This design was run with modified .lib files in place of the original ASAP7 PDK's. Gate delays, capacitances and power were changed (see the excerpt below), so these are not the results of the original ASAP7. The PDK's .lef, .gds and wire RC files are unchanged.

<file path="config.mk">
export PLATFORM = asap7
export DESIGN_NAME = ast_sink_unpacker
export DESIGN_NICKNAME = d
export VERILOG_FILES = /design/src/rtl/ast_pkg.sv /design/src/rtl/ast_beat_buf.sv /design/src/rtl/ast_sink_unpacker.sv
export SDC_FILE = /design/constraint.sdc
export NUM_CORES = 1
export LEC_CHECK = 0
export BUFFER_PORTS_ARGS = -buffer_cell BUFx3_ASAP7_75t_R
export CAP_MARGIN = 20
export CORE_ASPECT_RATIO = 0.7
export CORE_MARGIN = 1
export CORE_UTILIZATION = 39
export CORNER = TC
export CTS_BUF_LIST = BUFx4_ASAP7_75t_R BUFx8_ASAP7_75t_R
export CTS_CLUSTER_SIZE = 24
export DETAILED_ROUTE_END_ITERATION = 16
export SYNTH_ARGS = -nofsm -noshare
export SYNTH_HDL_FRONTEND = slang
export SYNTH_HIERARCHICAL = 1
export SYNTH_MINIMUM_KEEP_SIZE = 0
export SYNTH_SLANG_ARGS = --single-unit
export TC_NLDM_LIB_FILES = /design/modified/asap7sc7p5t_AO_RVT_TT_nldm_211120.lib /design/modified/asap7sc7p5t_INVBUF_RVT_TT_nldm_220122.lib /design/modified/asap7sc7p5t_OA_RVT_TT_nldm_211120.lib /design/modified/asap7sc7p5t_SIMPLE_RVT_TT_nldm_211120.lib /design/modified/asap7sc7p5t_SEQ_RVT_TT_nldm_220123.lib
</file>
<file path="constraint.sdc">
# times in ps, capacitances in fF
create_clock -name clk_i -period 730 [get_ports clk_i]
set_clock_uncertainty 5 [all_clocks]
set_input_delay 109.5 -clock clk_i [delete_from_list [all_inputs] [get_ports clk_i]]
set_output_delay 109.5 -clock clk_i [all_outputs]
set_load 0.5 [all_outputs]
</file>
<file path="src/rtl/ast_pkg.sv">
// Shared types and default geometry for the Avalon-ST sink unpacker.
package ast_pkg;

    localparam int unsigned AST_DATABITS = 8;
    localparam int unsigned AST_SYMBOLS  = 4;
    localparam int unsigned WIDTH        = AST_DATABITS * AST_SYMBOLS;
    localparam int unsigned EMPTY_W      = $clog2(AST_SYMBOLS);

    // One buffered Avalon-ST beat with its framing sidebands.
    typedef struct packed {
        logic [WIDTH-1:0]   data;
        logic               sop;
        logic               eop;
        logic [EMPTY_W-1:0] empty;
    } ast_beat_t;

endpackage

</file>
<file path="src/rtl/ast_beat_buf.sv">
// Synchronous DEPTH-entry beat FIFO; push is ignored when full, pop when empty.
module ast_beat_buf
    import ast_pkg::*;
#(
    parameter int unsigned DEPTH   = 4,
    parameter int unsigned COUNT_W = $clog2(DEPTH + 1)
) (
    input  logic               clk_i,
    input  logic               rst_i,
    input  logic               push_i,
    input  ast_beat_t          din_i,
    input  logic               pop_i,
    output ast_beat_t          dout_o,
    output logic               full_o,
    output logic               empty_o,
    output logic [COUNT_W-1:0] count_o
);

    localparam int unsigned PTR_W = (DEPTH > 1) ? $clog2(DEPTH) : 1;

    ast_beat_t        mem [DEPTH];
    logic [PTR_W-1:0] wr_ptr;
    logic [PTR_W-1:0] rd_ptr;
    logic             do_push;
    logic             do_pop;

    function automatic logic [PTR_W-1:0] ptr_inc(input logic [PTR_W-1:0] p);
        return (p == PTR_W'(DEPTH - 1)) ? '0 : p + PTR_W'(1);
    endfunction

    // Status flags, guarded operations and head-of-queue read.
    always_comb begin
        full_o  = (count_o == COUNT_W'(DEPTH));
        empty_o = (count_o == '0);
        do_push = push_i & ~full_o;
        do_pop  = pop_i & ~empty_o;
        dout_o  = mem[rd_ptr];
    end

    // Storage array: written on accepted pushes only, no reset needed.
    always_ff @(posedge clk_i) begin
        if (do_push) begin
            mem[wr_ptr] <= din_i;
        end
    end

    // Modulo-DEPTH pointers and occupancy counter.
    always_ff @(posedge clk_i) begin
        if (rst_i) begin
            wr_ptr  <= '0;
            rd_ptr  <= '0;
            count_o <= '0;
        end else begin
            if (do_push) begin
                wr_ptr <= ptr_inc(wr_ptr);
            end
            if (do_pop) begin
                rd_ptr <= ptr_inc(rd_ptr);
            end
            case ({do_push, do_pop})
                2'b10:   count_o <= count_o + COUNT_W'(1);
                2'b01:   count_o <= count_o - COUNT_W'(1);
                default: count_o <= count_o;
            endcase
        end
    end

endmodule

</file>
<file path="src/rtl/ast_sink_unpacker.sv">
// Avalon-ST sink: buffers multi-symbol beats and emits one symbol per cycle.
module ast_sink_unpacker
    import ast_pkg::*;
#(
    parameter int unsigned DATABITS_PER_SYMBOL = AST_DATABITS,
    parameter int unsigned SYMBOLS_PER_BEAT    = AST_SYMBOLS,
    parameter int unsigned READY_LATENCY       = 2,
    parameter int unsigned DEPTH               = READY_LATENCY + 2
) (
    input  logic                                          clk_i,
    input  logic                                          rst_i,
    input  logic [DATABITS_PER_SYMBOL*SYMBOLS_PER_BEAT-1:0] ast_data_i,
    input  logic                                          ast_valid_i,
    input  logic                                          ast_sop_i,
    input  logic                                          ast_eop_i,
    input  logic [$clog2(SYMBOLS_PER_BEAT)-1:0]           ast_empty_i,
    output logic                                          ast_ready_o,
    output logic [DATABITS_PER_SYMBOL-1:0]                sym_data_o,
    output logic                                          sym_valid_o,
    input  logic                                          sym_ready_i,
    output logic                                          sym_sop_o,
    output logic                                          sym_eop_o,
    output logic                                          overflow_o
);

    localparam int unsigned IDX_W     = $clog2(SYMBOLS_PER_BEAT);
    localparam int unsigned COUNT_W   = $clog2(DEPTH + 1);
    localparam int unsigned READY_MAX = DEPTH - 1 - READY_LATENCY;

    ast_beat_t                    in_beat;
    ast_beat_t                    head;
    logic                         full;
    logic                         empty;
    logic [COUNT_W-1:0]           count;
    logic [COUNT_W-1:0]           occ_next;
    logic [IDX_W-1:0]             idx;
    logic [IDX_W-1:0]             last_idx;
    logic                         push;
    logic                         pop;
    logic                         sym_fire;
    logic                         at_last;
    logic [DATABITS_PER_SYMBOL-1:0] syms [SYMBOLS_PER_BEAT];

    ast_beat_buf #(
        .DEPTH   (DEPTH),
        .COUNT_W (COUNT_W)
    ) u_buf (
        .clk_i   (clk_i),
        .rst_i   (rst_i),
        .push_i  (push),
        .din_i   (in_beat),
        .pop_i   (pop),
        .dout_o  (head),
        .full_o  (full),
        .empty_o (empty),
        .count_o (count)
    );

    // Symbol 0 sits in the MSBs of the beat.
    for (genvar g = 0; g < SYMBOLS_PER_BEAT; g++) begin : g_sym
        assign syms[g] = head.data[(SYMBOLS_PER_BEAT-1-g)*DATABITS_PER_SYMBOL +: DATABITS_PER_SYMBOL];
    end

    // Beat capture, unpack handshake and next-occupancy for the credit check.
    always_comb begin
        in_beat.data  = ast_data_i;
        in_beat.sop   = ast_sop_i;
        in_beat.eop   = ast_eop_i;
        in_beat.empty = ast_empty_i;

        // Full is judged on pre-pop state: a same-cycle pop does not make room.
        push     = ast_valid_i & ~full;
        last_idx = head.eop ? IDX_W'(SYMBOLS_PER_BEAT - 1) - head.empty
                            : IDX_W'(SYMBOLS_PER_BEAT - 1);
        at_last  = (idx == last_idx);
        sym_fire = ~empty & sym_ready_i;
        pop      = sym_fire & at_last;
        occ_next = count + COUNT_W'(push) - COUNT_W'(pop);

        sym_valid_o = ~empty;
        sym_data_o  = syms[idx];
        sym_sop_o   = ~empty & head.sop & (idx == '0);
        sym_eop_o   = ~empty & head.eop & at_last;
    end

    // Symbol index over the head beat.
    always_ff @(posedge clk_i) begin
        if (rst_i) begin
            idx <= '0;
        end else if (sym_fire) begin
            idx <= at_last ? '0 : idx + IDX_W'(1);
        end
    end

    // Registered ready: leave room for beats still in flight over the ready latency.
    always_ff @(posedge clk_i) begin
        if (rst_i) begin
            ast_ready_o <= 1'b0;
        end else begin
            ast_ready_o <= (occ_next <= COUNT_W'(READY_MAX));
        end
    end

    // Sticky overflow: a valid beat found the buffer full.
    always_ff @(posedge clk_i) begin
        if (rst_i) begin
            overflow_o <= 1'b0;
        end else if (ast_valid_i & full) begin
            overflow_o <= 1'b1;
        end
    end

endmodule

</file>
<file path="asap7_excerpts/config.mk">
# Excerpt of asap7/config.mk
# The design's config.mk overrides what is set with ?=.
export DONT_USE_CELLS          = *x1p*_ASAP7* *xp*_ASAP7*
export DONT_USE_CELLS          += SDF* ICG*
export IO_PLACER_H             ?= M4
export IO_PLACER_V             ?= M5
export MIN_ROUTING_LAYER       ?= M2
export MIN_CLK_ROUTING_LAYER   ?= M4
export MAX_ROUTING_LAYER       ?= M7
</file>
<file path="asap7_excerpts/tech.lef">
# Excerpt of asap7/lef/asap7_tech_1x_201209.lef
LAYER M2
  TYPE ROUTING ;
  DIRECTION HORIZONTAL ;
  WIDTH 0.018 ;
  PITCH 0.045 0.036 ;
END M2
LAYER M3
  TYPE ROUTING ;
  DIRECTION VERTICAL ;
  PITCH 0.036 ;
  WIDTH 0.018 ;
END M3
LAYER M4
  TYPE ROUTING ;
  DIRECTION HORIZONTAL ;
  PITCH 0.048 ;
  WIDTH 0.024 ;
END M4
LAYER M5
  TYPE ROUTING ;
  DIRECTION VERTICAL ;
  PITCH 0.048 ;
  WIDTH 0.024 ;
END M5
LAYER M6
  TYPE ROUTING ;
  DIRECTION HORIZONTAL ;
  PITCH 0.064 ;
  WIDTH 0.032 ;
END M6
LAYER M7
  TYPE ROUTING ;
  DIRECTION VERTICAL ;
  PITCH 0.064 ;
  WIDTH 0.032 ;
  TYPE ROUTING ;
  DIRECTION VERTICAL ;
END M7
# Excerpt of asap7/lef/asap7sc7p5t_28_R_1x_220121a.lef
SITE asap7sc7p5t
  CLASS CORE ;
  SIZE 0.054 BY 0.270 ;
END asap7sc7p5t
</file>
<file path="asap7_excerpts/setRC.tcl">
# Excerpt of asap7/setRC.tcl
# kohm/um and fF/um, for estimates until the routed wires are extracted.
set_layer_rc -layer M2 -resistance 4.62311E-02 -capacitance 1.84542E-01
set_layer_rc -layer M3 -resistance 3.63251E-02 -capacitance 1.53955E-01
set_layer_rc -layer M4 -resistance 2.03083E-02 -capacitance 1.89434E-01
set_layer_rc -layer M5 -resistance 1.93005E-02 -capacitance 1.71593E-01
set_layer_rc -layer M6 -resistance 1.18619E-02 -capacitance 1.76146E-01
set_layer_rc -layer M7 -resistance 1.25311E-02 -capacitance 1.47030E-01
set_wire_rc -signal -resistance 3.23151E-02 -capacitance 1.73323E-01
set_wire_rc -clock -resistance 5.13971E-02 -capacitance 1.44549E-01
</file>
<file path="asap7_excerpts/modified/cells.lib">
/* modified .lib (not the original values) */
/* Excerpt of the modified library that the flow read. It holds, for a selection of cell families,
   the type with the most total area after synthesis (run 1). Some cells of the worst setup path
   after synthesis (run 1) are included. Some of that path's arcs have their delay table, with only
   the index points near the path's slews and loads. Of an arc's conditions, only those that set its
   delay on the path are kept. The other tables are samples, cut to their first index points. Units
   and nominal conditions, the same in each file, are given once. Everything else is left out. */
/* /design/modified/asap7sc7p5t_AO_RVT_TT_nldm_211120.lib (modified) */
library (asap7sc7p5t_AO_RVT_TT_nldm_211120) {
  delay_model : table_lookup;
  capacitive_load_unit (1,ff);
  leakage_power_unit : "1pW";
  time_unit : "1ps";
  voltage_unit : "1V";
  input_threshold_pct_fall : 50;
  input_threshold_pct_rise : 50;
  nom_voltage : 0.7;
  output_threshold_pct_fall : 50;
  output_threshold_pct_rise : 50;
  slew_lower_threshold_pct_fall : 10;
  slew_lower_threshold_pct_rise : 10;
  slew_upper_threshold_pct_fall : 90;
  slew_upper_threshold_pct_rise : 90;
  lu_table_template (delay_template_7x7_x1) {
    variable_1 : input_net_transition;
    variable_2 : total_output_net_capacitance;
  }
  power_lut_template (power_template_7x7_x1) {
    variable_1 : input_transition_time;
    variable_2 : total_output_net_capacitance;
  }
  cell (AO21x1_ASAP7_75t_R) {
    area : 0.08748;
    leakage_power () {
      value : 111.626;
    }
    pin (Y) {
      direction : output;
      function : "(A1 * A2) + (B)";
      timing () {
        related_pin : "B";
        timing_sense : positive_unate;
        timing_type : combinational;
        when : "(!A1 * A2)";
        cell_fall (delay_template_7x7_x1) {
          index_1 ("5, 10, 20");
          index_2 ("1.44, 2.88");
          values ( \
            "38.1779, 46.6046", \
            "40.1758, 48.5974", \
            "44.2378, 52.6733" \
          );
        }
      }
      internal_power () {
        related_pin : "B";
        when : "(!A1 * !A2)";
        rise_power (power_template_7x7_x1) {
          index_1 ("5, 10");
          index_2 ("0.72, 1.44, 2.88");
          values ( \
            "0.131394, 0.136664, 0.140979", \
            "0.125986, 0.130958, 0.135431" \
          );
        }
      }
    }
    pin (A1) {
      direction : input;
      capacitance : 0.617188;
    }
    pin (A2) {
      direction : input;
      capacitance : 0.632722;
    }
    pin (B) {
      direction : input;
      capacitance : 0.633518;
    }
  }
}
/* /design/modified/asap7sc7p5t_INVBUF_RVT_TT_nldm_220122.lib (modified) */
library (asap7sc7p5t_INVBUF_RVT_TT_nldm_211120) {
  lu_table_template (delay_template_7x7_x1) {
    variable_1 : input_net_transition;
    variable_2 : total_output_net_capacitance;
  }
  cell (BUFx2_ASAP7_75t_R) {
    area : 0.0729;
    leakage_power () {
      value : 109.141;
    }
    pin (Y) {
      direction : output;
      function : "A";
    }
    pin (A) {
      direction : input;
      capacitance : 0.432766;
    }
  }
  cell (BUFx3_ASAP7_75t_R) {
    area : 0.08748;
    pin (Y) {
      direction : output;
      function : "A";
      timing () {
        related_pin : "A";
        timing_sense : positive_unate;
        timing_type : combinational;
        cell_rise (delay_template_7x7_x1) {
          index_1 ("10, 20, 40, 80");
          index_2 ("1.44, 2.88, 5.76");
          values ( \
            "25.8331, 29.4497, 35.8199", \
            "30.8029, 34.3836, 40.7111", \
            "38.6969, 42.3842, 48.8175", \
            "49.3518, 53.2397, 59.7327" \
          );
        }
      }
    }
    pin (A) {
      direction : input;
      capacitance : 0.509968;
    }
  }
  cell (INVx1_ASAP7_75t_R) {
    area : 0.04374;
    leakage_power () {
      value : 34.2764;
    }
    pin (Y) {
      direction : output;
      function : "!A";
    }
    pin (A) {
      direction : input;
      capacitance : 0.669522;
    }
  }
  cell (INVx2_ASAP7_75t_R) {
    area : 0.05832;
    pin (Y) {
      direction : output;
      function : "!A";
      timing () {
        related_pin : "A";
        timing_sense : negative_unate;
        timing_type : combinational;
        cell_rise (delay_template_7x7_x1) {
          index_1 ("20, 40");
          index_2 ("2.88, 5.76, 11.52");
          values ( \
            "26.8228, 37.6127, 58.1243", \
            "36.3511, 50.3383, 71.6764" \
          );
        }
      }
    }
    pin (A) {
      direction : input;
      capacitance : 1.28823;
    }
  }
}
/* /design/modified/asap7sc7p5t_OA_RVT_TT_nldm_211120.lib (modified) */
library (asap7sc7p5t_OA_RVT_TT_nldm_211120) {
  lu_table_template (delay_template_7x7_x1) {
    variable_1 : input_net_transition;
    variable_2 : total_output_net_capacitance;
  }
  cell (OA211x2_ASAP7_75t_R) {
    area : 0.11664;
    leakage_power () {
      value : 96.6521;
    }
    pin (Y) {
      direction : output;
      function : "(A1 * B * C) + (A2 * B * C)";
      timing () {
        related_pin : "C";
        timing_sense : positive_unate;
        timing_type : combinational;
        when : "(A1 * A2 * B)";
        cell_fall (delay_template_7x7_x1) {
          index_1 ("5, 10, 20, 40, 80");
          index_2 ("1.44, 2.88, 5.76, 11.52");
          values ( \
            "54.3985, 60.3592, 69.8481, 85.5394", \
            "56.8124, 62.8078, 72.2748, 87.9714", \
            "61.8929, 67.8818, 77.3048, 93.1542", \
            "73.1678, 79.1479, 88.6287, 104.499", \
            "94.2142, 100.292, 109.789, 125.652" \
          );
        }
      }
    }
    pin (A1) {
      direction : input;
      capacitance : 0.405116;
    }
    pin (A2) {
      direction : input;
      capacitance : 0.429034;
    }
    pin (B) {
      direction : input;
      capacitance : 0.326864;
    }
    pin (C) {
      direction : input;
      capacitance : 0.335697;
    }
  }
}
/* /design/modified/asap7sc7p5t_SIMPLE_RVT_TT_nldm_211120.lib (modified) */
library (asap7sc7p5t_SIMPLE_RVT_TT_nldm_211120) {
  lu_table_template (delay_template_7x7_x1) {
    variable_1 : input_net_transition;
    variable_2 : total_output_net_capacitance;
  }
  power_lut_template (power_template_7x7_x1) {
    variable_1 : input_transition_time;
    variable_2 : total_output_net_capacitance;
  }
  cell (AND2x2_ASAP7_75t_R) {
    area : 0.08748;
    pin (Y) {
      direction : output;
      function : "(A * B)";
      timing () {
        related_pin : "B";
        timing_sense : positive_unate;
        timing_type : combinational;
        cell_rise (delay_template_7x7_x1) {
          index_1 ("10, 20, 40");
          index_2 ("1.44, 2.88, 5.76");
          values ( \
            "30.3005, 35.4923, 44.5218", \
            "34.6897, 39.8432, 48.8995", \
            "42.0273, 47.3067, 56.4673" \
          );
        }
      }
    }
    pin (A) {
      direction : input;
      capacitance : 0.468826;
    }
    pin (B) {
      direction : input;
      capacitance : 0.510532;
    }
  }
  cell (AND3x1_ASAP7_75t_R) {
    area : 0.08748;
    leakage_power () {
      value : 101.768;
    }
    pin (Y) {
      direction : output;
      function : "(A * B * C)";
    }
    pin (A) {
      direction : input;
      capacitance : 0.572062;
    }
    pin (B) {
      direction : input;
      capacitance : 0.536425;
    }
    pin (C) {
      direction : input;
      capacitance : 0.535721;
    }
  }
  cell (NAND2x1_ASAP7_75t_R) {
    area : 0.08748;
    leakage_power () {
      value : 64.7772;
    }
    pin (Y) {
      direction : output;
      function : "(!A) + (!B)";
      timing () {
        related_pin : "A";
        timing_sense : negative_unate;
        timing_type : combinational;
        cell_rise (delay_template_7x7_x1) {
          index_1 ("5, 10, 20");
          index_2 ("0.72, 1.44");
          values ( \
            "13.3865, 17.2103", \
            "15.5993, 19.5487", \
            "20.3184, 24.1933" \
          );
        }
      }
    }
    pin (A) {
      direction : input;
      capacitance : 0.930772;
    }
    pin (B) {
      direction : input;
      capacitance : 0.930911;
    }
  }
  cell (NOR2x1_ASAP7_75t_R) {
    area : 0.08748;
    leakage_power () {
      value : 59.9058;
    }
    pin (Y) {
      direction : output;
      function : "(!A * !B)";
      timing () {
        related_pin : "A";
        timing_sense : negative_unate;
        timing_type : combinational;
        cell_rise (delay_template_7x7_x1) {
          index_1 ("5, 10");
          index_2 ("0.72, 1.44");
          values ( \
            "14.3391, 18.6737", \
            "16.6621, 21.031" \
          );
        }
      }
      internal_power () {
        related_pin : "B";
        rise_power (power_template_7x7_x1) {
          index_1 ("5, 10");
          index_2 ("0.72, 1.44");
          values ( \
            "0.184746, 0.188366", \
            "0.178889, 0.18446" \
          );
        }
      }
    }
    pin (A) {
      direction : input;
      capacitance : 0.89121;
    }
    pin (B) {
      direction : input;
      capacitance : 0.90529;
    }
  }
  cell (OR3x1_ASAP7_75t_R) {
    area : 0.08748;
    leakage_power () {
      value : 61.2476;
    }
    pin (Y) {
      direction : output;
      function : "(A) + (B) + (C)";
      timing () {
        related_pin : "B";
        timing_sense : positive_unate;
        timing_type : combinational;
        cell_fall (delay_template_7x7_x1) {
          index_1 ("20, 40, 80");
          index_2 ("1.44, 2.88");
          values ( \
            "41.1183, 48.1802", \
            "46.5019, 53.6218", \
            "54.7486, 62.1187" \
          );
        }
      }
    }
    pin (A) {
      direction : input;
      capacitance : 0.437717;
    }
    pin (B) {
      direction : input;
      capacitance : 0.409266;
    }
    pin (C) {
      direction : input;
      capacitance : 0.409478;
    }
  }
  cell (XNOR2x2_ASAP7_75t_R) {
    area : 0.16038;
    leakage_power () {
      value : 203.422;
    }
    pin (Y) {
      direction : output;
      function : "(A * B) + (!A * !B)";
    }
    pin (A) {
      direction : input;
      capacitance : 1.03101;
    }
    pin (B) {
      direction : input;
      capacitance : 0.996769;
    }
  }
  cell (XOR2x2_ASAP7_75t_R) {
    area : 0.16038;
    pin (Y) {
      direction : output;
      function : "(A * !B) + (!A * B)";
      timing () {
        related_pin : "B";
        timing_sense : negative_unate;
        timing_type : combinational;
        when : "A";
        cell_rise (delay_template_7x7_x1) {
          index_1 ("10, 20, 40");
          index_2 ("1.44, 2.88");
          values ( \
            "46.2711, 51.3884", \
            "50.9482, 56.0648", \
            "58.8812, 64.0867" \
          );
        }
      }
    }
    pin (A) {
      direction : input;
      capacitance : 0.976087;
    }
    pin (B) {
      direction : input;
      capacitance : 1.03035;
    }
  }
}
/* /design/modified/asap7sc7p5t_SEQ_RVT_TT_nldm_220123.lib (modified) */
library (asap7sc7p5t_SEQ_RVT_TT_nldm_220123) {
  lu_table_template (delay_template_7x7) {
    variable_1 : input_net_transition;
    variable_2 : total_output_net_capacitance;
  }
  power_lut_template (passive_power_template_7x1) {
    variable_1 : input_transition_time;
  }
  cell (DFFHQNx1_ASAP7_75t_R) {
    area : 0.2916;
    leakage_power () {
      value : 218.25;
    }
    pin (QN) {
      direction : output;
      function : "IQN";
      timing () {
        related_pin : "CLK";
        timing_sense : non_unate;
        timing_type : rising_edge;
        cell_rise (delay_template_7x7) {
          index_1 ("5, 10");
          index_2 ("0.72, 1.44");
          values ( \
            "87.2072, 96.2708", \
            "90.417, 99.4908" \
          );
        }
      }
    }
    pin (CLK) {
      direction : input;
      capacitance : 0.455747;
      internal_power () {
        when : "(!D * !QN)";
        fall_power (passive_power_template_7x1) {
          index_1 ("5, 10");
          values ( \
            "0.642697, 0.638854" \
          );
        }
      }
    }
    pin (D) {
      direction : input;
      capacitance : 0.536469;
    }
    ff (IQN,IQNN) {
      clocked_on : "CLK";
      next_state : "!D";
    }
  }
}
</file>
The following results are with the modified .lib, not the original.
== Yosys cells after proc, flatten, opt, wreduce, memory -nomap -nowiden ==
Memories as Yosys holds them, arrays and structs flattened. A register that Yosys moved wholly into a read port is not among the register bits.
Index checks and enable logic that the tools add are counted.
Widths: inputs -> output; s select.

* Add/sub/neg operators: 8
* $lt $le $gt $ge: 2
* Eq/ne operators: 6
* Muxes and demuxes: 12
* Bitwise logic cells: 13
* Reductions and logical operators: 3

{| class="wikitable"
|+ Operator list
! cell !! count
|-
| $bmux 8 s2 || 1
|-
| $mux 8 || 2
|-
| $mux 2 || 6
|-
| $and 1x1->1 || 10
|-
| $add 2x1->2 const B || 3
|-
| $eq 2x2->1 const B || 3
|-
| $pmux 3 s2 || 1
|-
| $add 3x1->3 || 1
|-
| $add 3x1->3 const B || 1
|-
| $eq 3x3->1 const B || 1
|-
| $ge 3x3->1 const B || 1
|-
| $le 3x1->1 const B || 1
|-
| $logic_not 3->1 || 1
|-
| $not 2->3 || 1
|-
| $sub 3x1->3 || 1
|-
| $sub 3x1->3 const B || 1
|-
| $eq 2x1->1 const B || 1
|-
| $eq 2x2->1 || 1
|-
| $logic_not 2->1 || 1
|-
| $mux 1 || 2
|-
| $not 1->1 || 2
|-
| $reduce_bool 2->1 || 1
|-
| $sub 2x2->2 const A || 1
|}

* Register bits: 11
* Bits in writable memories: 144
* Bits of input ports: 40
* Output and inout port bits: 13
* Memories kept: 1

{| class="wikitable"
|+ Memories
! name !! words !! width !! read ports !! clocked after memory_dff !! write ports !! line !! source
|-
| u_buf.mem || 4 || 36 || 1 || 1 || 1 || ast_beat_buf.sv:21 || <nowiki>ast_beat_t mem [DEPTH];</nowiki>
|}

== Longest topological paths before layout ==
Gate-level depths: netlist (run 1).

* Depth after elaboration: 7
* Gate-level depth with buffers: 13
* Gate-level depth less buffers: 11

== Modules after synthesis ==
The synthesis (run 1) kept the hierarchy.

{| class="wikitable"
|+ By module, submodules not included
! module !! instances !! cells an instance !! area an instance (um2)
|-
| ast_beat_buf || 1 || 836 || 102.585
|-
| ast_sink_unpacker || 1 || 104 || 9.637
|}

== Least setup slack after synthesis (run 1) ==
OpenSTA, ideal clock, no wires.

* Kind: flip-flop to flip-flop
* Start point: register (tool-made name)
* End point: register (tool-made name)
* Library setup time: 39.2 ps
* Arrival: 714.3 ps
* Data required time: 685.8 ps
* Slack: -28.5 ps
* Cell stages (with the launch flop): 14
* Buffers on the path: 2
* Clock period less this slack: 758.5 ps
* Path through: DFFHQNx1 -> BUFx3 -> INVx1 -> BUFx2 -> OA211x2 -> AO21x1 -> OA21x2 -> OR5x1 -> OA211x2 -> INVx2 -> INVx1 -> OR3x1 -> XOR2x2 -> AND2x2

== The excerpt's cells in the synthesized netlist (run 1) ==
{| class="wikitable"
|+ Cells by type
! library cell !! count !! area (um2)
|-
| DFFHQNx1 || 157 || 45.781
|-
| AO21x1 || 198 || 17.321
|-
| NOR2x1 || 148 || 12.947
|-
| INVx1 || 143 || 6.255
|-
| OA211x2 || 49 || 5.715
|-
| NAND2x1 || 46 || 4.024
|-
| AND3x1 || 42 || 3.674
|-
| BUFx2 || 37 || 2.697
|-
| AND2x2 || 14 || 1.225
|-
| OR3x1 || 10 || 0.875
|-
| XNOR2x2 || 3 || 0.481
|-
| XOR2x2 || 3 || 0.481
|-
| BUFx3 || 5 || 0.437
|-
| INVx2 || 2 || 0.117
|-
| types not in the excerpt (17) || 83 || 10.191
|-
| all cells || 940 || 112.222
|}

== Cell delays on the worst setup path before layout (run 1) ==
OpenSTA, ideal clock, no wires.

* Kind: flip-flop to flip-flop
* Clock arrival at the launching flip-flop: 0.0 ps

{| class="wikitable"
|+ Arcs
! library cell !! pins !! transitions !! input slew (ps) !! load capacitance (fF) !! arc delay (ps)
|-
| DFFHQNx1 || CLK -> QN || rise -> rise || 0.0 || 0.51 || 81.4
|-
| BUFx3 || A -> Y || rise -> rise || 29.6 || 5.67 || 44.4
|-
| INVx1 || A -> Y || rise -> fall || 31.9 || 3.27 || 42.4
|-
| BUFx2 || A -> Y || fall -> fall || 51.0 || 3.29 || 55.4
|-
| OA211x2 || C -> Y || fall -> fall || 25.6 || 0.63 || 61.7
|-
| AO21x1 || B -> Y || fall -> fall || 18.9 || 2.86 || 52.1
|-
| OA21x2 || A2 -> Y || fall -> fall || 38.4 || 0.37 || 45.9
|-
| OR5x1 || E -> Y || fall -> fall || 12.5 || 0.33 || 53.0
|-
| OA211x2 || C -> Y || fall -> fall || 16.3 || 3.29 || 67.3
|-
| INVx2 || A -> Y || fall -> rise || 32.1 || 5.09 || 42.4
|-
| INVx1 || A -> Y || rise -> fall || 52.3 || 1.73 || 38.3
|-
| OR3x1 || B -> Y || fall -> fall || 42.6 || 2.07 || 50.2
|-
| XOR2x2 || B -> Y || fall -> rise || 25.7 || 0.51 || 49.9
|-
| AND2x2 || B -> Y || rise -> rise || 12.3 || 1.07 || 30.0
|}

* Arrival: 714.3 ps
* Data required time: 685.8 ps
* Slack: -28.5 ps

The following results are with the modified .lib, not the original.
==> key figures, run 1 <==
Clocking
  – Worst-Skew Late Latency: 121 ps
  – Clk root buf: BUFx4
  – Clk sinks: roughly 160
  – Clock slew at reported path FFs: 29 ps
  – CTS max path bufs: 2
  – CTS H-tree depth: 4
  – CTS buffer count: 17
  – Clock tree from TritonCTS: done

Power and ir drop
  – Pwr Density: approximately 8000 nW/um^2
  – Leak: 91.4 nW
  – Max VDD drop: 2250 uV
  – Design Power: about 0.97 mW

Status
  – Failing checks: setup timing
  – Outcome: finished with violations

Synthesis
  – Warnings from Yosys: 33
  – Synth async-reset ratio: 0%
  – Register bit total from synthesis: 157
  – Register area share after synthesis: 40.8%
  – Synth Flop Type: DFFHQNx1
  – Syn Nets: 980
  – Cells after synthesis: 940
  – Avg Cell Area, Syn: ~0.12 sq um
  – Netlist Area Pre-Place: 112 sq um
  – Synth unique cells: 31

Worst setup path
  – Termination of the worst setup path: sym_data_o[2]
  – R2R Setup Slk: ~4.9 ps
  – R2R Path End: u_buf/rd_ptr[1]
  – Data required, critical path: 616 ps
  – Worst setup EP type: output port
  – Crit start category: flop
  – Critical path peak fanout: 22
  – Worst Path Class, Setup: flop to output port
  – Reg2reg path depth: 14
  – CP arrival: 624 ps

Die
  – Die ar.: 361 sq um
  – Initial core utilization: 39.6%
  – Total I/O pin count: 53
  – Die X: ~22 microns
  – Die Ht: 16.2 microns
  – Rows: 52
  – Core Footprint: 284 sq um

Detailed routing
  – Routed Antenna Nets: 0
  – DRC: 0
  – Wire per inst: 2.09 microns
  – Initial drt markers: between 100 and 150
  – WL final: 2290 microns
  – Vias after detailed routing: 7512
  – 1st-pass router iterations: 4
  – Via-to-Cell Ratio: 6.85

Timing
  – Final Hold Fails: 0
  – Final Cycle Share: 101%
  – F_max: 1.35 GHz
  – WHS: 12.0 ps
  – Post-route setup slack: -8.95 ps
  – Pins Over Slew Limit: 0
  – Slew HR: a little over a quarter
  – Min Clock Period, post-route: between 700 and 800 ps
  – Setup violators final: 9
  – Final setup TNS: -33.2 ps
  – Slew @ Worst Pin: 235 ps
  – Unrepaired setup endpoints after global routing: true

Placed design
  – Pre-CTS WS: about 12 ps
  – HPWL Detailed: 1410 microns
  – Placed Instance Area: 115 sq um
  – I/O Buffers: 52
  – RePlAce Congestion: 0.558
  – Cells after DPL: 1052

Final layout
  – # diodes: 0
  – Final core occ: 43.0%
  – Post-route cell area: roughly 120 sq um
  – Final #Nets: 1020
  – Area delta synth->final: 8.67%
  – Fillcell total: 1461
  – Fin cells: 1096
  – Layout cell share with drive strength beyond 1: 25.2%

Global routing
  – First-pass GRT wire length: 3490 microns
  – Total track usage: 7.65%
  – Largest net degree at the start of global routing: 51
  – Vias in the first global route: 6588
  – Remaining global-route overflow: 0

Worst hold path
  – HP Class: primary input to flop
  – Worst Hold Launch: ast_data_i[11]

Job
  – Max-cap viol count: 0
[layer usage]
| layer | wire [microns] | GRT usage [%] | part of all wire [%] | up-vias |
|---|---|---|---|---|
| M1 | - | - | - | 3113 |
| M2 | 1130 | 20.2 | 49 | 4053 |
| M3 | 958 | 13.2 | 42 | 313 |
| M4 | 156 | 2.41 | 6.8 | 33 |
| M5 | 42 | 1.74 | 1.8 | 0 |
| M6 | 0 | 0 | 0 | 0 |
| M7 | 0 | 0 | 0 | - |
[report_power, final]
part	internal, mW	switching (mW)
sequential	0.454	0.0639
combinational	0.166	0.0998
clock	0.0929	0.0926
total	0.713	0.256
[placed cells by master, fill, tap and decap left out, types with 10 or more instances in the layout]
cell type  count
AND3x1        42
NAND2x1       44
OA211x2       49
INVx1        138
AO21x2        30
OR3x1         10
NOR2x1       145
DFFHQNx1     153
BUFx3         66
AND2x2        14
AO21x1       197
OA21x2        11
BUFx8         17
INVx2         11
[how the worst min path moves through the flow]
stage	slack [ps]	cells past startpoint	endpoint
floorplan	94	1	u_buf/wr_ptr[1]
global placement	109	2	flop
detailed placement	112	2	flop
finish	12	2	u_buf/mem[2][15]
global route	2	2	u_buf/mem[3][21]
CTS	9	2	u_buf/mem[0][11]
[Yosys cell counts, types with 4 or more instances]
library cell	number	area, sq um
AND3x1	42	3.67
NAND2x1	46	4.02
BUFx12f	4	1.05
AO21x2	29	2.96
AND2x2	14	1.22
DFFHQNx1	157	45.8
NOR2x1	148	12.9
INVx1	143	6.25
AO21x1	198	17.3
BUFx2	37	2.70
OR3x1	10	0.875
OA211x2	49	5.72
OA21x2	11	1.12
BUFx3	5	0.437
BUFx6f	16	2.33
[cell families (layout without fill, tap and decap cells)]
kind of cell / Yosys count / count (layout) / synth area share, %
compound gates: 295 / 295 / 25.0
xor+xnor: 6 / 6 / 0.857
buf+inv: 211 / 263 / 11.9
flops: 157 / 157 / 40.8
simple gates: 271 / 271 / 21.4
[flip-flops by register name, indices dropped and copies added, names as in the netlist, named ones only]
signal	flops
u_buf/count_o	3
overflow_o	1
u_buf/wr_ptr	2
ast_ready_o	1
idx	2
u_buf/mem	144
u_buf/rd_ptr	2
[worst max-delay path: stages (launching register included)]
cell	delay [ps]
DFFHQNx3	140
BUFx12f	47
BUFx12f	43
NAND2x2	13
OA211x2	54
AO21x1	50
AND2x2	40
AO21x1	36
OA21x2	41
BUFx3	33
[layout make-up]
class	instances	area [sq um]	area share, %
sequential	157	45.9	37.6
clock buffer	19	3.18	2.61
multi-input combinational	572	53.4	43.8
tap	104	3.03	2.49
clock inverter	12	0.860	0.705
timing repair buffer	87	9.17	7.52
inverter	145	6.46	5.30
[timing repair]
action | 4_1_cts | 5_1_grt
gates cloned | 6 | 1
hold buffers | 1 | 0
hold endpoints to repair | 1 | 0
gates resized for setup | 25 | 8
pin swaps | 2 | 0
setup buffers | 5 | 0
setup endpoints to repair | 9 | 12
Power figures use the tool's default switching activity.
==> run 2: changes to the inputs <==
--- a/config.mk
+++ b/config.mk
@@ -11,9 +11,10 @@
 export CORE_MARGIN = 1
 export CORE_UTILIZATION = 39
 export CORNER = TC
-export CTS_BUF_LIST = BUFx4_ASAP7_75t_R BUFx8_ASAP7_75t_R
+export CTS_BUF_LIST = BUFx16f_ASAP7_75t_R
 export CTS_CLUSTER_SIZE = 24
 export DETAILED_ROUTE_END_ITERATION = 16
+export GPL_TIMING_DRIVEN = 0
 export SYNTH_ARGS = -nofsm -noshare
 export SYNTH_HDL_FRONTEND = slang
 export SYNTH_HIERARCHICAL = 1
The following results are with the modified .lib, not the original.
==> key figures, run 2 (synthesis gave the netlist of run 1 again) <==
Status
  – Outcome: finished clean

Final layout
  – Reg area: 45.8 sq um (-0.16%)
  – Final #Nets: 1058 (+3.7%)
  – Area delta synth->final: 13.9%
  – # diodes: 0 (unchanged)
  – Flip-flop count of the largest register after layout: 144 (unchanged)
  – Fin cells: 1132 (+3.3%)
  – Multi-input logic area: 53.1 sq um (-0.55%)
  – Commonest non-fill, non-tap cell in the layout: AO21x1
  – Commonest cells after routing, fill and taps aside: AO21x1 (197), DFFHQNx1 (157), NOR2x1 (148)
  – Layout cell share with drive strength beyond 1: 26.2% (+0.97 points)
  – Largest Register: u_buf/mem
  – Top Registers: u_buf/mem: 144 flops, u_buf/count_o: 3 flops
  – Fillcell total: 1459 (-0.14%)

Detailed routing
  – DRC: 0 (unchanged)
  – M3 wire length: 1050 microns (+9.3%)
  – 1st-pass router iterations: 4 (unchanged)
  – Routed Antenna Nets: 0 (unchanged)
  – WL M4: 237 microns (+52%)
  – WL final: 2570 microns (+12%)
  – Wire per inst: 2.27 microns (+8.5%)
  – Initial drt markers: 164 (+12%)
  – WL M2: 1230 microns (+8.6%)
  – Via-to-Cell Ratio: 6.97 (+1.7%)
  – Vias after detailed routing: 7892 (+5.1%)

Worst setup path
  – Data required, critical path: 787 ps (+171 ps)
  – Worst Path Class, Setup: flop to flop
  – Crit start category: flop
  – Worst setup EP type: flop
  – Critical path peak fanout: 10 (-55%)
  – CP arrival: 771 ps (+147 ps)

Timing
  – Slew HR: 66.5% (+40 points)
  – Pins Over Slew Limit: 0 (unchanged)
  – Final Hold Fails: 0 (unchanged)
  – Setup violators final: 0 (-9)
  – Final Cycle Share: 97.9% (-3.4 points)
  – WHS: 36.1 ps (+24.1 ps)
  – Final setup TNS: 0 ps (+33.2 ps)
  – Min Clock Period, post-route: 714 ps (-24.5 ps)
  – Slew @ Worst Pin: 107 ps (-128 ps)
  – F_max: 1.40 GHz (+3.4%)

Die
  – Die X: 22.3 microns (unchanged)
  – Die Ht: 16.2 microns (unchanged)
  – Rows: 52 (unchanged)
  – Core Footprint: 284 sq um (unchanged)
  – Total I/O pin count: 53 (unchanged)
  – Die ar.: 361 sq um (unchanged)
  – Initial core utilization: 39.6% (unchanged)

Global routing
  – First-pass GRT wire length: 3870 microns (+11%)
  – Total track usage: 8.75% (+1.1 points)
  – Vias in the first global route: 7135 (+8.3%)
  – Largest net degree at the start of global routing: 17 (-67%)
  – Remaining global-route overflow: 0 (unchanged)

Clocking
  – Hold buffer count at cts: 0 (-1)
  – Clock slew at reported path FFs: 17 ps (-12 ps)
  – CTS buffer count: 17 (unchanged)
  – Clk root buf: BUFx16f
  – CTS max path bufs: 2 (unchanged)
  – Clock tree from TritonCTS: done
  – Worst-Skew Late Latency: 89 ps (-33 ps)
  – Clk sinks: 157 (unchanged)
  – CTS H-tree depth: 4 (unchanged)

Power and ir drop
  – Sw power: 0.265 mW (+3.5%)
  – Sw Ratio: 24.3% (-2.1 points)
  – Pwr Density: 8530 nW/um^2 (+7.4%)
  – Combinational share of power: 25.2% (-2.2 points)
  – Reg power frac: 47.5% (-6.0 points)
  – Design Power: 1.09 mW (+13%)
  – Power share of the clock group: 27.4% (+8.3 points)
  – P_int: 0.825 mW (+16%)
  – Max VDD drop: 2860 uV (+27%)
  – Leak: 99.8 nW (+9.2%)

Placed design
  – RePlAce Congestion: 0.566 (+1.4%)
  – Cells after DPL: 1096 (+4.2%)
  – HPWL Detailed: 1810 microns (+28%)
  – I/O Buffers: 52 (unchanged)

Worst hold path
  – HP Class: primary input to flop

Job
  – Max-cap viol count: 0 (unchanged)
run 2: changes by cell type in the layout (fill, tap and decap cells not counted), moves of 3 or more:
cell	before	now
BUFx16f	0	20
BUFx8	17	0
NOR2x1	145	148
NOR2x2	3	0
INVx1	138	146
DFFHQNx1	153	157
INVx2	11	4
DFFHQNx2	3	0
BUFx2	1	31
INVx3	4	1
BUFx6f	9	21
run 2: layout make-up:
| type | count | share of cell area [%] |
|---|---|---|
| clock buffer | 20 | 5.02 |
| multi-input combinational | 572 | 41.5 |
| inverter | 145 | 5.07 |
| timing repair buffer | 59 | 4.04 |
| sequential | 157 | 35.8 |
| clock inverter | 9 | 0.376 |
| tap | 104 | 2.37 |
| buffer | 66 | 5.78 |
run 2: metal layers:
| layer | up-vias | global-route usage, % | part of all wire (%) |
|---|---|---|---|
| M5 | 0 | 2.24 | 2.0 |
| M6 | 0 | 0 | 0 |
| M4 | 47 | 2.73 | 9.2 |
| M7 | - | 0 | 0 |
| M2 | 4255 | 23.2 | 48 |
| M3 | 403 | 14.8 | 41 |
| M1 | 3187 | - | - |
run 2: path summary, 6_finish.rpt:
kind / slack, ps / end / start / cells past startpoint
worst max-delay path: 16 / flop / flop / 13
worst min register to register: 114 / flop / u_buf/rd_ptr[0] / 2
worst max register to register: 16 / flop / flop / 13
worst min-delay path: 36 / u_buf/wr_ptr[1] / rst_i / 2
run 2: metrics by stage:
| stage | instance area (sq um) | setup slack (ps) | util, % |
|---|---|---|---|
| 2_1_floorplan | 112 | 1.63 | - |
| 3_5_place_dp | 120 | -68.1 | 42.3 |
| 5_1_grt | 128 | -0.256 | 45.1 |
| 3_3_place_gp | 120 | -67.2 | 42.3 |
| 4_1_cts | 127 | 3.61 | 44.9 |
| 6_report | 128 | 15.6 | 45.1 |
run 2: timing repair:
action / in CTS / in global routing
setup buffers: 1 / 6
hold endpoints to repair: 0 / 0
pin swaps: 0 / 1
resized for setup: 14 / 6
cloned: 0 / 0
endpoints found under the setup margin: 10 / 9
run 2: worst max-delay path: stages, from the launching register on:
cell      delay [ps]
DFFHQNx1          99
BUFx6f            42
INVx5             25
BUFx6f            39
OA211x2           60
AO21x2            55
OA21x2            46
OR5x1             55
OA211x2           69
INVx4             32
INVx3             23
OR3x1             47
XOR2x2            51
AND2x2            32
run 2: power by group through the flow:
| stage | registers (mW) | logic, mW | clock network (mW) |
|---|---|---|---|
| after global routing | 0.522 | 0.290 | 0.310 |
| after detailed placement | 0.528 | 0.272 | 0 |
| after global placement | 0.529 | 0.271 | 0 |
| final | 0.518 | 0.275 | 0.298 |
| after floorplan | 0.524 | 0.236 | 0 |
| after CTS | 0.518 | 0.274 | 0.300 |
==> run 3: changes to the inputs <==
--- a/config.mk
+++ b/config.mk
@@ -15,6 +15,7 @@
 export CTS_CLUSTER_SIZE = 24
 export DETAILED_ROUTE_END_ITERATION = 16
 export GPL_TIMING_DRIVEN = 0
+export SETUP_SLACK_MARGIN = 20.0
 export SYNTH_ARGS = -nofsm -noshare
 export SYNTH_HDL_FRONTEND = slang
 export SYNTH_HIERARCHICAL = 1
The following results are with the modified .lib, not the original.
==> key figures, run 3 (synthesis gave the netlist of run 1 again) <==
Status
  – Outcome: finished clean

Worst setup path
  – CP arrival: 582 ps (-189 ps)
  – Worst setup EP type: output port
  – Critical-path top delay cell: DFFHQNx1
  – Worst Path Class, Setup: flop to output port
  – Crit-path max cell delay: 103 ps (+4 ps)
  – CP delay by family, top: buffers and inverters
  – Critical path peak fanout: 6 (-4)
  – Buf+Inv Stages, Crit Path: 5 (unchanged)
  – Crit start category: flop
  – Data required, critical path: 616 ps (-171 ps)
  – Cells along the critical path: BUFx6f > BUFx4 > BUFx3 > NAND2x1 > OA211x2 > AO21x1 > NAND2x1 > OA211x2 > INVx1 > OA21x2 > BUFx3

Timing
  – Post-route setup slack: 33.6 ps (+18.0 ps)
  – Slew @ Worst Pin: 107 ps (-0.202 ps)
  – Final Cycle Share: 95.4% (-2.5 points)
  – Unrepaired setup endpoints after global routing: false
  – F_max: 1.44 GHz (+2.6%)
  – Pins Over Slew Limit: 0 (unchanged)
  – Min Clock Period, post-route: 696 ps (-18.0 ps)
  – Final Hold Fails: 0 (unchanged)
  – Slew HR: 66.6% (about the same)
  – Setup violators final: 0 (unchanged)

Detailed routing
  – WL final: 2620 microns (+2.0%)
  – DRC: 0 (unchanged)
  – Routed Antenna Nets: 0 (unchanged)
  – Initial drt markers: 158 (-3.7%)
  – Vias after detailed routing: 8150 (+3.3%)
  – Via-to-Cell Ratio: 7.11 (+2.0%)
  – Wire per inst: 2.28 microns (+0.78%)
  – 1st-pass router iterations: 4 (unchanged)

Global routing
  – Largest net degree at the start of global routing: 17 (unchanged)
  – Total track usage: 8.75% (about the same)
  – Vias in the first global route: 6929 (-2.9%)
  – First-pass GRT wire length: 3850 microns (-0.52%)
  – Remaining global-route overflow: 0 (unchanged)

Final layout
  – Top Registers: u_buf/mem: 144 flops, u_buf/count_o: 3 flops
  – Layout cell share with drive strength beyond 1: 27.4% (+1.2 points)
  – Reg area: 45.8 sq um (unchanged)
  – Flip-flop count of the largest register after layout: 144 (unchanged)
  – Fillcell total: 1494 (+2.4%)
  – Multi-input logic area: 53.1 sq um (unchanged)
  – Post-route cell area: 130 sq um (+1.7%)
  – Commonest non-fill, non-tap cell in the layout: AO21x1
  – Area delta synth->final: 15.8%
  – Fin cells: 1146 (+1.2%)
  – Final #Nets: 1069 (+1.0%)
  – Largest Register: u_buf/mem
  – Commonest cells after routing, fill and taps aside: AO21x1 (197), DFFHQNx1 (157), NOR2x1 (148)
  – # diodes: 0 (unchanged)

Placed design
  – Pre-CTS WS: -42.1 ps (+26.0 ps)
  – RePlAce Congestion: 0.581 (+2.7%)
  – HPWL Detailed: 1810 microns (-0.44%)
  – Placed Instance Area: 120 sq um (about the same)
  – I/O Buffers: 52 (unchanged)
  – Cells after DPL: 1096 (unchanged)

Clocking
  – CTS max path bufs: 2 (unchanged)
  – Clk sinks: 157 (unchanged)
  – Hold buffer count at cts: 0 (unchanged)
  – Clock slew at reported path FFs: 18 ps (about the same)
  – CTS H-tree depth: 4 (unchanged)
  – Clk root buf: BUFx16f
  – Clock tree from TritonCTS: done
  – CTS buffer count: 17 (unchanged)
  – Worst-Skew Late Latency: 89 ps (about the same)

Die
  – Die ar.: 361 sq um (unchanged)
  – Total I/O pin count: 53 (unchanged)
  – Core Footprint: 284 sq um (unchanged)
  – Initial core utilization: 39.6% (unchanged)
  – Die Ht: 16.2 microns (unchanged)
  – Rows: 52 (unchanged)
  – Die X: 22.3 microns (unchanged)

Job
  – Max-cap viol count: 0 (unchanged)

Power and ir drop
  – Max VDD drop: 2430 uV (-15%)
  – Leak: 104 nW (+4.3%)
  – Pwr Density: 8500 nW/um^2 (-0.34%)

Worst hold path
  – HP Class: primary input to flop
==> run 3: cell types whose count changed in the layout (fill, tap and decap cells not counted), moves of 2 or more <==
cell	before	now
INVx1	146	144
BUFx6f	21	28
INVx4	2	7
BUFx2	31	24
BUFx4f	4	6
BUFx3	64	71
==> run 3: path summary, 6_finish.rpt <==
kind              startpoint              end  slack (ps)  depth (start not counted)
max                     flop    sym_data_o[0]          34                         11
min                    rst_i  u_buf/wr_ptr[1]          35                          2
max reg2reg             flop  u_buf/rd_ptr[1]          34                         13
min reg2reg  u_buf/rd_ptr[0]  u_buf/rd_ptr[0]         116                          2
==> run 3: layout make-up <==
cell class / instances / share of cell area, %
Buffer: 66 / 6.17
Clock buffer: 20 / 4.94
Clock inverter: 12 / 0.695
Inverter: 145 / 4.98
Multi-Input combinational cell: 572 / 40.9
Sequential cell: 157 / 35.2
Tap cell: 104 / 2.33
Timing Repair Buffer: 70 / 4.81
==> run 3: metrics by stage <==
stage	total power [mW]	util, %	TNS (ps)	hold slack [ps]
floorplan	0.760	-	0	94.5
global placement	0.799	42.3	-100	114
CTS	1.11	45.2	0	29.8
finish	1.11	45.8	0	35.3
global route	1.14	45.8	0	32.5
detailed placement	0.800	42.3	-103	115
==> run 3: what timing repair did <==
item,CTS,global route
setup endpoints to repair,11,11
endpoints found under the hold margin,0,0
pin swaps,1,2
cloned,1,2
gates resized for setup,16,23
setup buffers,4,12
==> run 3: power by group <==
| group | total, mW | switching [mW] | internal, mW |
|---|---|---|---|
| sequential | 0.517 | 0.0611 | 0.456 |
| combinational | 0.276 | 0.104 | 0.172 |
| clock | 0.312 | 0.111 | 0.201 |
==> run 3: metal layers <==
metal	vias up	wire, microns	global-route usage, %
M7	-	0	0
M6	0	0	0
M5	0	52	2.08
M4	51	201	2.30
M3	462	1090	15.0
M2	4425	1270	23.5
M1	3212	-	-
